`src/rtl/collision_detector.sv`:
```
// Per-frame player/obstacle collision detector with per-lane rising-edge pulses
// and a saturating hit counter. Define COLLISION_HCHECK_EN to also require horizontal overlap.
module collision_detector #(
  parameter int POS_WIDTH    = 12,
  parameter int POS_MISMATCH = 50,
  parameter int OBST_LANE    = 1,
  parameter int COUNT_WIDTH  = 32,
  parameter int H_MISMATCH   = 40
) (
  input  logic                        clk,
  input  logic                        rst,
  input  logic                        rst_count,
  input  logic                        ignore_obstacle,
  input  logic signed [POS_WIDTH-1:0] player_hoffset,
  input  logic signed [POS_WIDTH-1:0] player_voffset,
  input  logic        [1:0]           player_lane,
  input  logic signed [POS_WIDTH-1:0] obst_hoffset,
  input  logic signed [POS_WIDTH-1:0] obst_voffset,
  input  logic        [1:0]           obst_lane [OBST_LANE],
  output logic        [COUNT_WIDTH-1:0] count,
  output logic        [OBST_LANE-1:0]   has_collision
);

  localparam logic [POS_WIDTH:0]   V_WIN     = (POS_WIDTH+1)'(POS_MISMATCH);
  localparam logic [COUNT_WIDTH-1:0] COUNT_MAX = {COUNT_WIDTH{1'b1}};

  // Widen by one bit before subtracting so opposite-sign extremes cannot wrap.
  function automatic logic [POS_WIDTH:0] abs_diff(
    input logic signed [POS_WIDTH-1:0] a,
    input logic signed [POS_WIDTH-1:0] b
  );
    logic signed [POS_WIDTH:0] d;
    d = $signed({a[POS_WIDTH-1], a}) - $signed({b[POS_WIDTH-1], b});
    abs_diff = d[POS_WIDTH] ? (-d) : d;
  endfunction

  function automatic logic [COUNT_WIDTH-1:0] sat_inc(
    input logic [COUNT_WIDTH-1:0] c,
    input logic                   inc
  );
    sat_inc = (inc && (c != COUNT_MAX)) ? c + 1'b1 : c;
  endfunction

  logic                   vmatch;
  logic                   hmatch;
  logic                   lane_valid;
  logic [OBST_LANE-1:0]   hit_raw;
  logic [OBST_LANE-1:0]   new_hit;

  logic [OBST_LANE-1:0]   prev_hit_d, prev_hit_q;
  logic [OBST_LANE-1:0]   has_collision_d, has_collision_q;
  logic [COUNT_WIDTH-1:0] count_d, count_q;

  assign vmatch     = abs_diff(obst_voffset, player_voffset) < V_WIN;
  assign lane_valid = (player_lane != 2'd3);

`ifdef COLLISION_HCHECK_EN
  localparam logic [POS_WIDTH:0] H_WIN = (POS_WIDTH+1)'(H_MISMATCH);
  assign hmatch = abs_diff(obst_hoffset, player_hoffset) < H_WIN;
`else
  logic unused_hoffsets;
  assign unused_hoffsets = ^{player_hoffset, obst_hoffset};
  assign hmatch          = 1'b1;
`endif

  // Stage 0: raw overlap, rising-edge detect against last frame, next-state
  always_comb begin
    hit_raw = '0;
    for (int i = 0; i < OBST_LANE; i++) begin
      hit_raw[i] = ~ignore_obstacle & (obst_lane[i] == player_lane) &
                   lane_valid & vmatch & hmatch;
    end
    new_hit         = hit_raw & ~prev_hit_q;
    prev_hit_d      = hit_raw;
    has_collision_d = new_hit;
    count_d         = sat_inc(count_q, |new_hit);
    // prev_hit keeps tracking through a clear so an ongoing overlap is consumed.
    if (rst_count) begin
      has_collision_d = '0;
      count_d         = '0;
    end
  end

  // Stage 1: registered outputs and edge-detect history
  always_ff @(posedge clk) begin
    if (rst) begin
      prev_hit_q      <= '0;
      has_collision_q <= '0;
      count_q         <= '0;
    end else begin
      prev_hit_q      <= prev_hit_d;
      has_collision_q <= has_collision_d;
      count_q         <= count_d;
    end
  end

  assign has_collision = has_collision_q;
  assign count         = count_q;

endmodule

```
`config.mk`:
```
export PLATFORM = ihp-sg13g2
export DESIGN_NAME = collision_detector
export DESIGN_NICKNAME = d
export VERILOG_FILES = /design/src/rtl/collision_detector.sv
export SDC_FILE = /design/constraint.sdc
export NUM_CORES = 1
export LEC_CHECK = 0
export ABC_CLOCK_PERIOD_IN_PS = 1900
export BUFFER_PORTS_ARGS = -buffer_cell sg13g2_buf_2
export CAP_MARGIN = 20
export CORE_MARGIN = 24
export CORE_UTILIZATION = 50
export CTS_CLUSTER_SIZE = 5
export DETAILED_ROUTE_END_ITERATION = 10
export PLACE_DENSITY = 0.75
export SLEW_MARGIN = 30
export SYNTH_ARGS = -nofsm -noshare
export SYNTH_HDL_FRONTEND = slang
export SYNTH_SLANG_ARGS = --single-unit
```
`constraint.sdc`:
```
create_clock -name clk -period 1.9 [get_ports clk]
set_input_delay 0.095 -clock clk [delete_from_list [all_inputs] [get_ports clk]]
set_output_delay 0.095 -clock clk [all_outputs]
set_load 0.005 [all_outputs]
```
==> impl_metrics.env, run 1 <==
export IMPL_antenna_found_initial=0
export IMPL_synth_simple_area_share_pct=36.8
export IMPL_yosysUniqueCellTypes=33
export IMPL_port_buffers=64
export IMPL_drive_gt1_share_pct=16.3
export IMPL_p_leak_nw=245
export IMPL_fp_dieH_um=153
export IMPL_synthMuxAreaShare_pct=3.27
export IMPL_clockBufferDepth=2
export IMPL_drt_initial_drc_count=280
export IMPL_postLayoutCellArea_um2=7450
export IMPL_cts_root_buffer="buf_4"
export IMPL_vias=3761
export IMPL_synth_comb_area_leader="simple AND/OR/NAND/NOR gates"
export IMPL_diodes=0
export IMPL_taps=0
export IMPL_route_detailed_wl_per_inst_um=20.6
export IMPL_die_area_um2=23500
export IMPL_start_kind="input port"
export IMPL_via_per_inst=5.88
export IMPL_drv_fanout=0
export IMPL_yosys_area_top_type="dfrbpq_1"
export IMPL_critical_path_class="in2reg"
export IMPL_setup_ws_ns=-0.208
export IMPL_nets=692
export IMPL_netlist_area_um2=5550
export IMPL_period_needed_ns=2.11
export IMPL_cts_tree="done"
export IMPL_drv_cap=0
export IMPL_setup_viol=34
export IMPL_synth_compound_area_share_pct=19.6
export IMPL_synth_seq_cells=34
export IMPL_synth_top_area_share_pct=30.0
export IMPL_gp_congestion=0.522
export IMPL_grt_overflow=0
export IMPL_clkLatencyLatePin_ns=0.23
export IMPL_relSlewSlack_pct=87.4
export IMPL_fill_cells=558
export IMPL_grt_usage_pct=7.71
export IMPL_pre_cts_ws_ns=-0.471
export IMPL_synthCells=436
export IMPL_io_pins=89
export IMPL_grt_pass1_vias=3615
export IMPL_hold_class="in2reg"
export IMPL_placementRows=27
export IMPL_final_antenna_net_count=0
export IMPL_cp_end_kind="flip-flop"
export IMPL_finalCritPeriodShare_pct=111
export IMPL_dp_hpwl_um=10700
export IMPL_wirelength_um=13200
export IMPL_h_tree_depth=3
export IMPL_cts_sinks=34
export IMPL_yosysWarnings=1
export IMPL_grt_pass1_wl_um=21300
export IMPL_numCtsBuffers=9
export IMPL_synthXorXnorAreaFrac_pct=2.09
export IMPL_cellPowerDensity_nw_per_um2=217
export IMPL_fin_worst_skew_ns=0.00695
export IMPL_clock_fmax_mhz=474
export IMPL_fp_dieW_um=153
export IMPL_synth_area_per_cell_um2=12.7
export IMPL_rsz0062_at_grt="yes"
export IMPL_firstDrtPassIters=5
export IMPL_synth_seq_area_share_pct=30.0
export IMPL_critPathArrivalTime_ns=2.22
export IMPL_ir_drop_mv=2.49
export IMPL_status="finished with violations"
export IMPL_grt_max_degree=9
export IMPL_slew_viol_final=0
export IMPL_dpl_cell_area_um2=6990
export IMPL_path_clk_slew_ns=0.04
export IMPL_area_growth_pct=34.3
export IMPL_hold_viol=0
export IMPL_crit_fanout=8
export IMPL_worst_pin_slew_ns=0.315
export IMPL_cp_required_ns=2.01
export IMPL_synthTopCellsByArea="dfrbpq_1 30%, a21o_1 6.6%, a21oi_1 6.4%"
export IMPL_core_area_um2=10700
export IMPL_violations="negative setup slack"
export IMPL_initial_core_util_pct=51.7
export IMPL_drc=0
==> synthesized netlist by cell type (all sizes together) <==
master,number
a22oi,3
nor4,20
nor3,21
and4,6
a221oi,9
or3,4
nand3,39
nor2,30
tiehi,1
nor2b,14
nand3b,5
nand2b,14
dfrbpq,34
o21ai,22
buf,25
and2,15
xor2,6
nand4,14
xnor2,2
nand2,29
inv,39
or2,3
mux2,10
or4,2
and3,1
a21o,29
a21oi,39
==> metal layers <==
| layer | vias to the layer above | wire [µm] | track usage, % |
|---|---|---|---|
| Metal1 | 1950 | - | - |
| Metal2 | 1674 | 7100 | 20.3 |
| Metal3 | 133 | 5490 | 11.4 |
| Metal4 | 4 | 600 | 0.154 |
| Metal5 | - | 12 | 0 |
==> report_power, final <==
group	internal, W	switching, W
combinational	0.000132	0.000153
clock	0.000183	0.000183
sequential	0.000966	0.000000383
==> per-stage QoR <==
step	setup TNS, ns	std cells	power (W)	hold slack, ns	utilization [%]
5_1_grt	-10.96	640	0.00169	0.101	69.4
3_5_place_dp	-13.01	609	0.00124	0.226	65.1
4_1_cts	-3.31	637	0.00162	0.0962	68.8
2_1_floorplan	-2.43	469	0.00114	0.148	-
6_report	-5.02	640	0.00162	0.116	69.4
3_3_place_gp	-7.46	609	0.00123	0.226	65.1
==> flip-flops by register name, indices dropped and copies added (netlist names) <==
register / flops
has_collision: 1
count: 32
prev_hit_q: 1
==> critical path, cell delays in order <==
cell	delay, ns
buf_16	0.06
nor2b_2	0.08
o21ai_1	0.15
nand4_1	0.20
a221oi_1	0.19
buf_2	0.15
buf_2	0.10
or3_1	0.09
nand2_1	0.05
a221oi_1	0.19
a22oi_1	0.12
a221oi_1	0.19
buf_4	0.19
buf_8	0.09
nand4_1	0.12
mux2_1	0.16
==> cells in the final DEF (no fill, tap or decap), types with 3 or more instances in the layout <==
master,instances
a21oi_1,39
nor3_1,20
inv_1,45
tiehi,34
a22oi_1,3
a21o_1,29
mux2_1,10
buf_1,95
nand2_1,29
a221oi_1,9
nand4_1,14
nand3_1,39
or2_1,3
and4_1,6
o21ai_1,22
and2_1,15
xor2_1,6
nor2b_1,13
nor4_2,6
nand3b_1,5
buf_2,72
buf_4,11
or3_1,4
nand2b_1,14
nor2_1,28
nor4_1,14
dfrbpq_1,34
buf_8,9
==> cell families (layout without fill, tap and decap cells) <==
| kind of cell | after synthesis | after routing |
|---|---|---|
| simple gates | 217 | 217 |
| mux | 10 | 10 |
| compound gates | 102 | 102 |
| flops | 34 | 34 |
| xor+xnor | 8 | 8 |
| other cells | 1 | 34 |
| buf+inv | 64 | 235 |
==> area by class of cell <==
class,count,area [µm²],area share (%)
clock buffer,9,131,1.75
clock inverter,6,32.7,0.438
inverter,39,212,2.85
multi-input combinational,337,3470,46.6
sequential,34,1670,22.4
tie,34,247,3.31
timing repair buffer,181,1690,22.7
==> what timing repair did <==
action                                  in CTS  in global routing
resized for setup                           12                  5
cloned                                       0                  0
pin swaps                                   27                 11
setup buffers                               13                  3
endpoints found under the setup margin      34                 34
endpoints found under the hold margin        1                  0
hold buffers                                 1                  0
==> worst paths after layout <==
| path | startpoint | endpoint | slack [ns] | cells after the start |
|---|---|---|---|---|
| worst max-delay path | player_voffset[0] | count[2] | -0.21 | 16 |
| worst min-delay path | rst_count | count[12] | 0.12 | 3 |
| worst max register to register | count[0] | count[30] | -0.10 | 13 |
| worst min register to register | count[29] | count[29] | 0.31 | 2 |
Note: power is estimated with default switching activity, not from simulation.
==> run 2, diff against run 1 <==
--- a/config.mk
+++ b/config.mk
@@ -10,9 +10,10 @@
 export CAP_MARGIN = 20
 export CORE_MARGIN = 24
 export CORE_UTILIZATION = 50
-export CTS_CLUSTER_SIZE = 5
+export CTS_CLUSTER_SIZE = 8
 export DETAILED_ROUTE_END_ITERATION = 10
 export PLACE_DENSITY = 0.75
+export SKIP_LAST_GASP = 1
 export SLEW_MARGIN = 30
 export SYNTH_ARGS = -nofsm -noshare
 export SYNTH_HDL_FRONTEND = slang
==> run 2 against run 1 <==
The flow still finishes with violations (negative setup slack). Worst hold slack hardly changed. Combinational power about the same. Power is essentially flat. Critical path depth stayed put. Clock power is essentially flat. Utilization unchanged. Global-route usage unchanged. Fmax about the same. Flip-flop and latch count stayed put. Setup slack about the same. Non-clock buffer count stayed put. Routed wire length hardly changed. Largest cell class unchanged. Highest routed layer unchanged.
==> impl_metrics.env, run 2 (synthesis results as in run 1) <==
export IMPL_status="finished with violations"
export IMPL_violations="negative setup slack"
export IMPL_fp_dieH_um=153
export IMPL_ir_drop_mv=2.49
export IMPL_stdcell_count=640
export IMPL_rsz0062_at_grt="yes"
export IMPL_fin_worst_skew_ns=0.00696
export IMPL_cts_tree="done"
export IMPL_clockBufferDepth=2
export IMPL_io_pins=89
export IMPL_fill_cells=558
export IMPL_fp_dieW_um=153
export IMPL_cellPowerDensity_nw_per_um2=217
export IMPL_start_kind="input port"
export IMPL_largest_reg_flops=32
export IMPL_metal3_length_um=5480
export IMPL_crit_fanout=8
export IMPL_regArea_um2=1670
export IMPL_finalCritPeriodShare_pct=111
export IMPL_p_leak_nw=245
export IMPL_antenna_found_initial=0
export IMPL_dp_hpwl_um=10700
export IMPL_vias=3763
export IMPL_cp_slowest_cell="nand4_1"
export IMPL_setup_viol=34
export IMPL_grt_busiest_layer="Metal2"
export IMPL_worstHoldEndpoint="count[12]"
export IMPL_grt_usage_pct=7.71
export IMPL_dpl_cell_area_um2=6990
export IMPL_min_from="rst_count"
export IMPL_worst_pin_slew_ns=0.309
export IMPL_route_detailed_wl_per_inst_um=20.6
export IMPL_h_tree_depth=3
export IMPL_r2r_slack_ns=-0.10
export IMPL_grt_overflow=0
export IMPL_slew_viol_final=0
export IMPL_grt_max_degree=9
export IMPL_setup_ws_ns=-0.207
export IMPL_hold_viol=0
export IMPL_nets=692
export IMPL_initial_core_util_pct=51.7
export IMPL_max_stage_delay_ns=0.20
export IMPL_cp_end_kind="flip-flop"
export IMPL_taps=0
export IMPL_path_clk_slew_ns=0.04
export IMPL_critPathArrivalTime_ns=2.22
export IMPL_final_util_pct=69.4
export IMPL_drt_initial_drc_count=274
export IMPL_relSlewSlack_pct=87.7
export IMPL_path_common_cell="a221oi_1"
export IMPL_placementRows=27
export IMPL_grt_pass1_wl_um=21300
export IMPL_dr_wl_metal4_um=609
export IMPL_reg2regPathDepth=13
export IMPL_hold_ws_ns=0.116
export IMPL_cts_sinks=34
export IMPL_clock_fmax_mhz=475
export IMPL_postLayoutCellArea_um2=7450
export IMPL_grt_pass1_vias=3615
export IMPL_clkLatencyLatePin_ns=0.23
export IMPL_layout_commonest_cell="buf_1"
export IMPL_grt_use_metal2_pct=20.3
export IMPL_r2r_start="count[0]"
export IMPL_cts_root_buffer="buf_4"
export IMPL_via_per_inst=5.88
export IMPL_final_cell_mix="95 x buf_1, 72 x buf_2, 45 x inv_1, 39 x nand3_1, 39 x a21oi_1"
export IMPL_drv_fanout=0
export IMPL_final_antenna_net_count=0
export IMPL_period_needed_ns=2.11
export IMPL_r2r_end="count[30]"
export IMPL_drc=0
export IMPL_port_buffers=64
export IMPL_drv_cap=0
export IMPL_numCtsBuffers=9
export IMPL_hold_class="in2reg"
export IMPL_hold_depth=3
export IMPL_core_area_um2=10700
export IMPL_critical_path_class="in2reg"
export IMPL_wl_metal2_um=7100
export IMPL_gp_congestion=0.522
export IMPL_wirelength_um=13200
export IMPL_crit_chain="buf_16 -> nor2b_2 -> o21ai_1 -> nand4_1 -> a221oi_1 -> buf_2 -> buf_2 -> or3_1 -> nand2_1 -> a221oi_1 -> a22oi_1 -> a221oi_1 -> buf_4 -> buf_8 -> nand4_1 -> mux2_1"
export IMPL_metal4_usage_pct=0.154
export IMPL_drive_gt1_share_pct=16.3
export IMPL_area_growth_pct=34.3
export IMPL_diodes=0
export IMPL_grt_use_metal3_pct=11.4
export IMPL_die_area_um2=23500
export IMPL_multi_input_area_um2=3470
export IMPL_firstDrtPassIters=5
export IMPL_final_setup_tns_ns=-5.00
export IMPL_dp_cells=609
export IMPL_cp_required_ns=2.01
==> run 2: routing by layer <==
layer   vias to the layer above  share of wire, %
Metal1                     1950                 -
Metal2                     1673                54
Metal3                      136                41
Metal4                        4               4.6
Metal5                        -             0.091
==> run 2: power by group <==
| part | internal (W) | total, W | switching [W] |
|---|---|---|---|
| clock | 0.000183 | 0.000366 | 0.000183 |
| combinational | 0.000132 | 0.000285 | 0.000153 |
| sequential | 0.000966 | 0.000967 | 0.000000383 |
==> run 2: area by class of cell <==
type / instances / share of cell area (%)
clock buffer: 9 / 1.75
clock inverter: 6 / 0.438
sequential: 34 / 22.4
tie: 34 / 3.31
timing repair buffer: 181 / 22.7
multi-input combinational: 337 / 46.6
inverter: 39 / 2.85
==> run 2: worst max-delay path by stage <==
stage                       from         to  slack [ns]  depth (start not counted)
2_1_floorplan  player_voffset[0]   count[2]       -0.12                         14
3_3_place_gp   player_voffset[0]   count[2]       -0.28                         16
3_5_place_dp   player_voffset[0]   count[2]       -0.47                         15
4_1_cts        player_voffset[0]   count[2]       -0.16                         15
5_1_grt        player_voffset[0]  count[20]       -0.37                         17
6_report       player_voffset[0]   count[2]       -0.21                         16
==> run 2: through the flow <==
step	worst slack, ns	power [W]
floorplan	-0.117	0.00114
global placement	-0.281	0.00123
detailed placement	-0.471	0.00124
CTS	-0.156	0.00162
global route	-0.373	0.00169
finish	-0.207	0.00162
==> run 2: critical path, delay by kind of cell <==
kind                   cells  cell delay, ns
muxes                      1            0.16
and+or+nand+nor            5            0.54
AOI/OAI and AO/OA          5            0.84
buffers and inverters      5            0.59
==> run 2: repair_timing <==
action,in CTS,in global routing
pin swaps,27,10
endpoints found under the setup margin,34,34
gates resized for setup,12,5
hold buffers,1,0
setup buffers,13,3
endpoints found under the hold margin,1,0
==> run 3, diff against run 2 <==
--- a/config.mk
+++ b/config.mk
@@ -5,7 +5,7 @@
 export SDC_FILE = /design/constraint.sdc
 export NUM_CORES = 1
 export LEC_CHECK = 0
-export ABC_CLOCK_PERIOD_IN_PS = 1900
+export ABC_CLOCK_PERIOD_IN_PS = 1710
 export BUFFER_PORTS_ARGS = -buffer_cell sg13g2_buf_2
 export CAP_MARGIN = 20
 export CORE_MARGIN = 24
==> constraint.sdc (replaced) <==
create_clock -name clk -period 1.71 [get_ports clk]
set_input_delay 0.0855 -clock clk [delete_from_list [all_inputs] [get_ports clk]]
set_output_delay 0.0855 -clock clk [all_outputs]
set_load 0.005 [all_outputs]
==> run 3 against run 2 <==
Die area stayed put. Worst hold slack better by 0.053 ns. Clock power is 12% higher. First-iteration DRC count is 15% higher. Combinational power is 21% higher. The run still ends with negative setup slack unresolved. Setup slack worse by 0.15 ns. Utilization is 4.8 points higher. Via count is 3.6% higher. Count of clock-buffer cells in the layout stayed put. Flip-flop and latch count stayed put. Sequential power is 11% higher.
==> impl_metrics.env, run 3 (synthesis results as in run 1) <==
export IMPL_p_leak_nw=214
export IMPL_cp_required_ns=1.82
export IMPL_critPathArrivalTime_ns=2.18
export IMPL_crit_start="player_voffset[0]"
export IMPL_crit_fanout=8
export IMPL_initial_core_util_pct=51.7
export IMPL_layout_commonest_cell="buf_1"
export IMPL_grt_pass1_vias=3884
export IMPL_antenna_found_initial=0
export IMPL_drc=0
export IMPL_hold_class="in2reg"
export IMPL_min_from="rst_count"
export IMPL_cts_root_buffer="buf_4"
export IMPL_drv_cap=0
export IMPL_grt_overflow=0
export IMPL_port_buffers=64
export IMPL_relSlewSlack_pct=87.7
export IMPL_gp_congestion=0.514
export IMPL_setup_ws_ns=-0.358
export IMPL_area_growth_pct=43.6
export IMPL_clockBufferDepth=2
export IMPL_taps=0
export IMPL_placementRows=27
export IMPL_postLayoutCellArea_um2=7970
export IMPL_final_antenna_net_count=0
export IMPL_clkLatencyLatePin_ns=0.23
export IMPL_slew_viol_final=0
export IMPL_nets=742
export IMPL_grt_pass1_wl_um=23300
export IMPL_start_kind="input port"
export IMPL_r2r_slack_ns=-0.26
export IMPL_finalCritPeriodShare_pct=121
export IMPL_drive_gt1_share_pct=17.7
export IMPL_numCtsBuffers=9
export IMPL_pre_cts_ws_ns=-0.522
export IMPL_rsz0062_at_grt="yes"
export IMPL_cts_sinks=34
export IMPL_largest_reg_flops=32
export IMPL_period_needed_ns=2.07
export IMPL_critical_path_class="in2reg"
export IMPL_route_detailed_wl_per_inst_um=20.5
export IMPL_setup_viol=34
export IMPL_reg2regPathDepth=13
export IMPL_fin_worst_skew_ns=0.00588
export IMPL_die_area_um2=23500
export IMPL_path_clk_slew_ns=0.04
export IMPL_r2r_end="count[16]"
export IMPL_violations="negative setup slack"
export IMPL_firstDrtPassIters=5
export IMPL_fp_dieW_um=153
export IMPL_fp_dieH_um=153
export IMPL_grt_max_degree=9
export IMPL_grt_usage_pct=8.31
export IMPL_hold_viol=0
export IMPL_core_area_um2=10700
export IMPL_worst_pin_slew_ns=0.308
export IMPL_dpl_cell_area_um2=7330
export IMPL_status="finished with violations"
export IMPL_vias=3897
export IMPL_diodes=0
export IMPL_final_util_pct=74.3
export IMPL_io_pins=89
export IMPL_r2r_start="count[0]"
export IMPL_cts_tree="done"
export IMPL_cp_end_kind="flip-flop"
export IMPL_h_tree_depth=3
export IMPL_via_per_inst=5.65
export IMPL_drv_fanout=0
export IMPL_drt_initial_drc_count=314
export IMPL_clock_fmax_mhz=484
export IMPL_ir_drop_mv=3.68
export IMPL_dp_hpwl_um=11100
export IMPL_critPathCapture="count[2]"
export IMPL_wirelength_um=14100
export IMPL_final_cell_mix="142 x buf_1, 72 x buf_2, 45 x inv_1, 39 x nand3_1, 35 x a21oi_1"
export IMPL_total_power_w=0.00183
export IMPL_cellPowerDensity_nw_per_um2=229
[run 3: how the worst min path moves through the flow]
| stage | end | slack, ns | cells past startpoint |
|---|---|---|---|
| after floorplan | prev_hit_q | 0.14 | 1 |
| after global placement | prev_hit_q | 0.21 | 2 |
| after detailed placement | prev_hit_q | 0.23 | 2 |
| after CTS | count[8] | 0.16 | 3 |
| after global routing | count[8] | 0.17 | 3 |
| final | count[8] | 0.17 | 3 |
[run 3: stage by stage]
stage	setup TNS (ns)	hold WS (ns)	std cells
2_1_floorplan	-8.56	0.138	469
3_3_place_gp	-12.70	0.213	651
3_5_place_dp	-15.82	0.226	651
4_1_cts	-7.12	0.159	680
5_1_grt	-13.99	0.168	690
6_report	-10.52	0.169	690
[run 3: where the power goes]
part | internal (W) | switching [W]
clock network | 0.000203 | 0.000205
logic | 0.000165 | 0.000178
registers | 0.00107 | 0.000000529
total | 0.00144 | 0.000384
[run 3: area by class of cell]
class                      instances  area (µm²)
fill                             537        2760
clock buffer                       9         131
multi-input combinational        337        3550
clock inverter                     6        32.7
sequential                        34        1670
inverter                          39         212
timing repair buffer             231        2120
tie                               34         247
[run 3: per-layer routing]
| layer | routed length (µm) | track usage, % | part of all wire (%) | vias up |
|---|---|---|---|---|
| Metal3 | 5680 | 12.0 | 40 | 104 |
| Metal1 | - | - | - | 2047 |
| Metal4 | 477 | 0.154 | 3.4 | 2 |
| Metal5 | 12 | 0 | 0.085 | - |
| Metal2 | 7960 | 22.3 | 56 | 1744 |
[run 3: timing repair]
item / in CTS / in global routing
setup endpoints to repair: 34 / 34
pin swaps: 27 / 17
endpoints found under the hold margin: 1 / 0
cloned: 0 / 0
gates resized for setup: 13 / 21
hold buffers: 1 / 0
setup buffers: 13 / 10
[run 3: critical path: stages]
cell	delay [ns]
buf_16	0.06
nor2b_2	0.08
o21ai_1	0.14
nand4_1	0.17
buf_1	0.10
buf_1	0.06
buf_1	0.06
buf_1	0.07
a221oi_1	0.18
nor4_2	0.10
a21o_1	0.12
a221oi_1	0.13
a22oi_1	0.12
a221oi_1	0.15
buf_4	0.18
buf_8	0.10
nand4_1	0.10
mux2_1	0.16
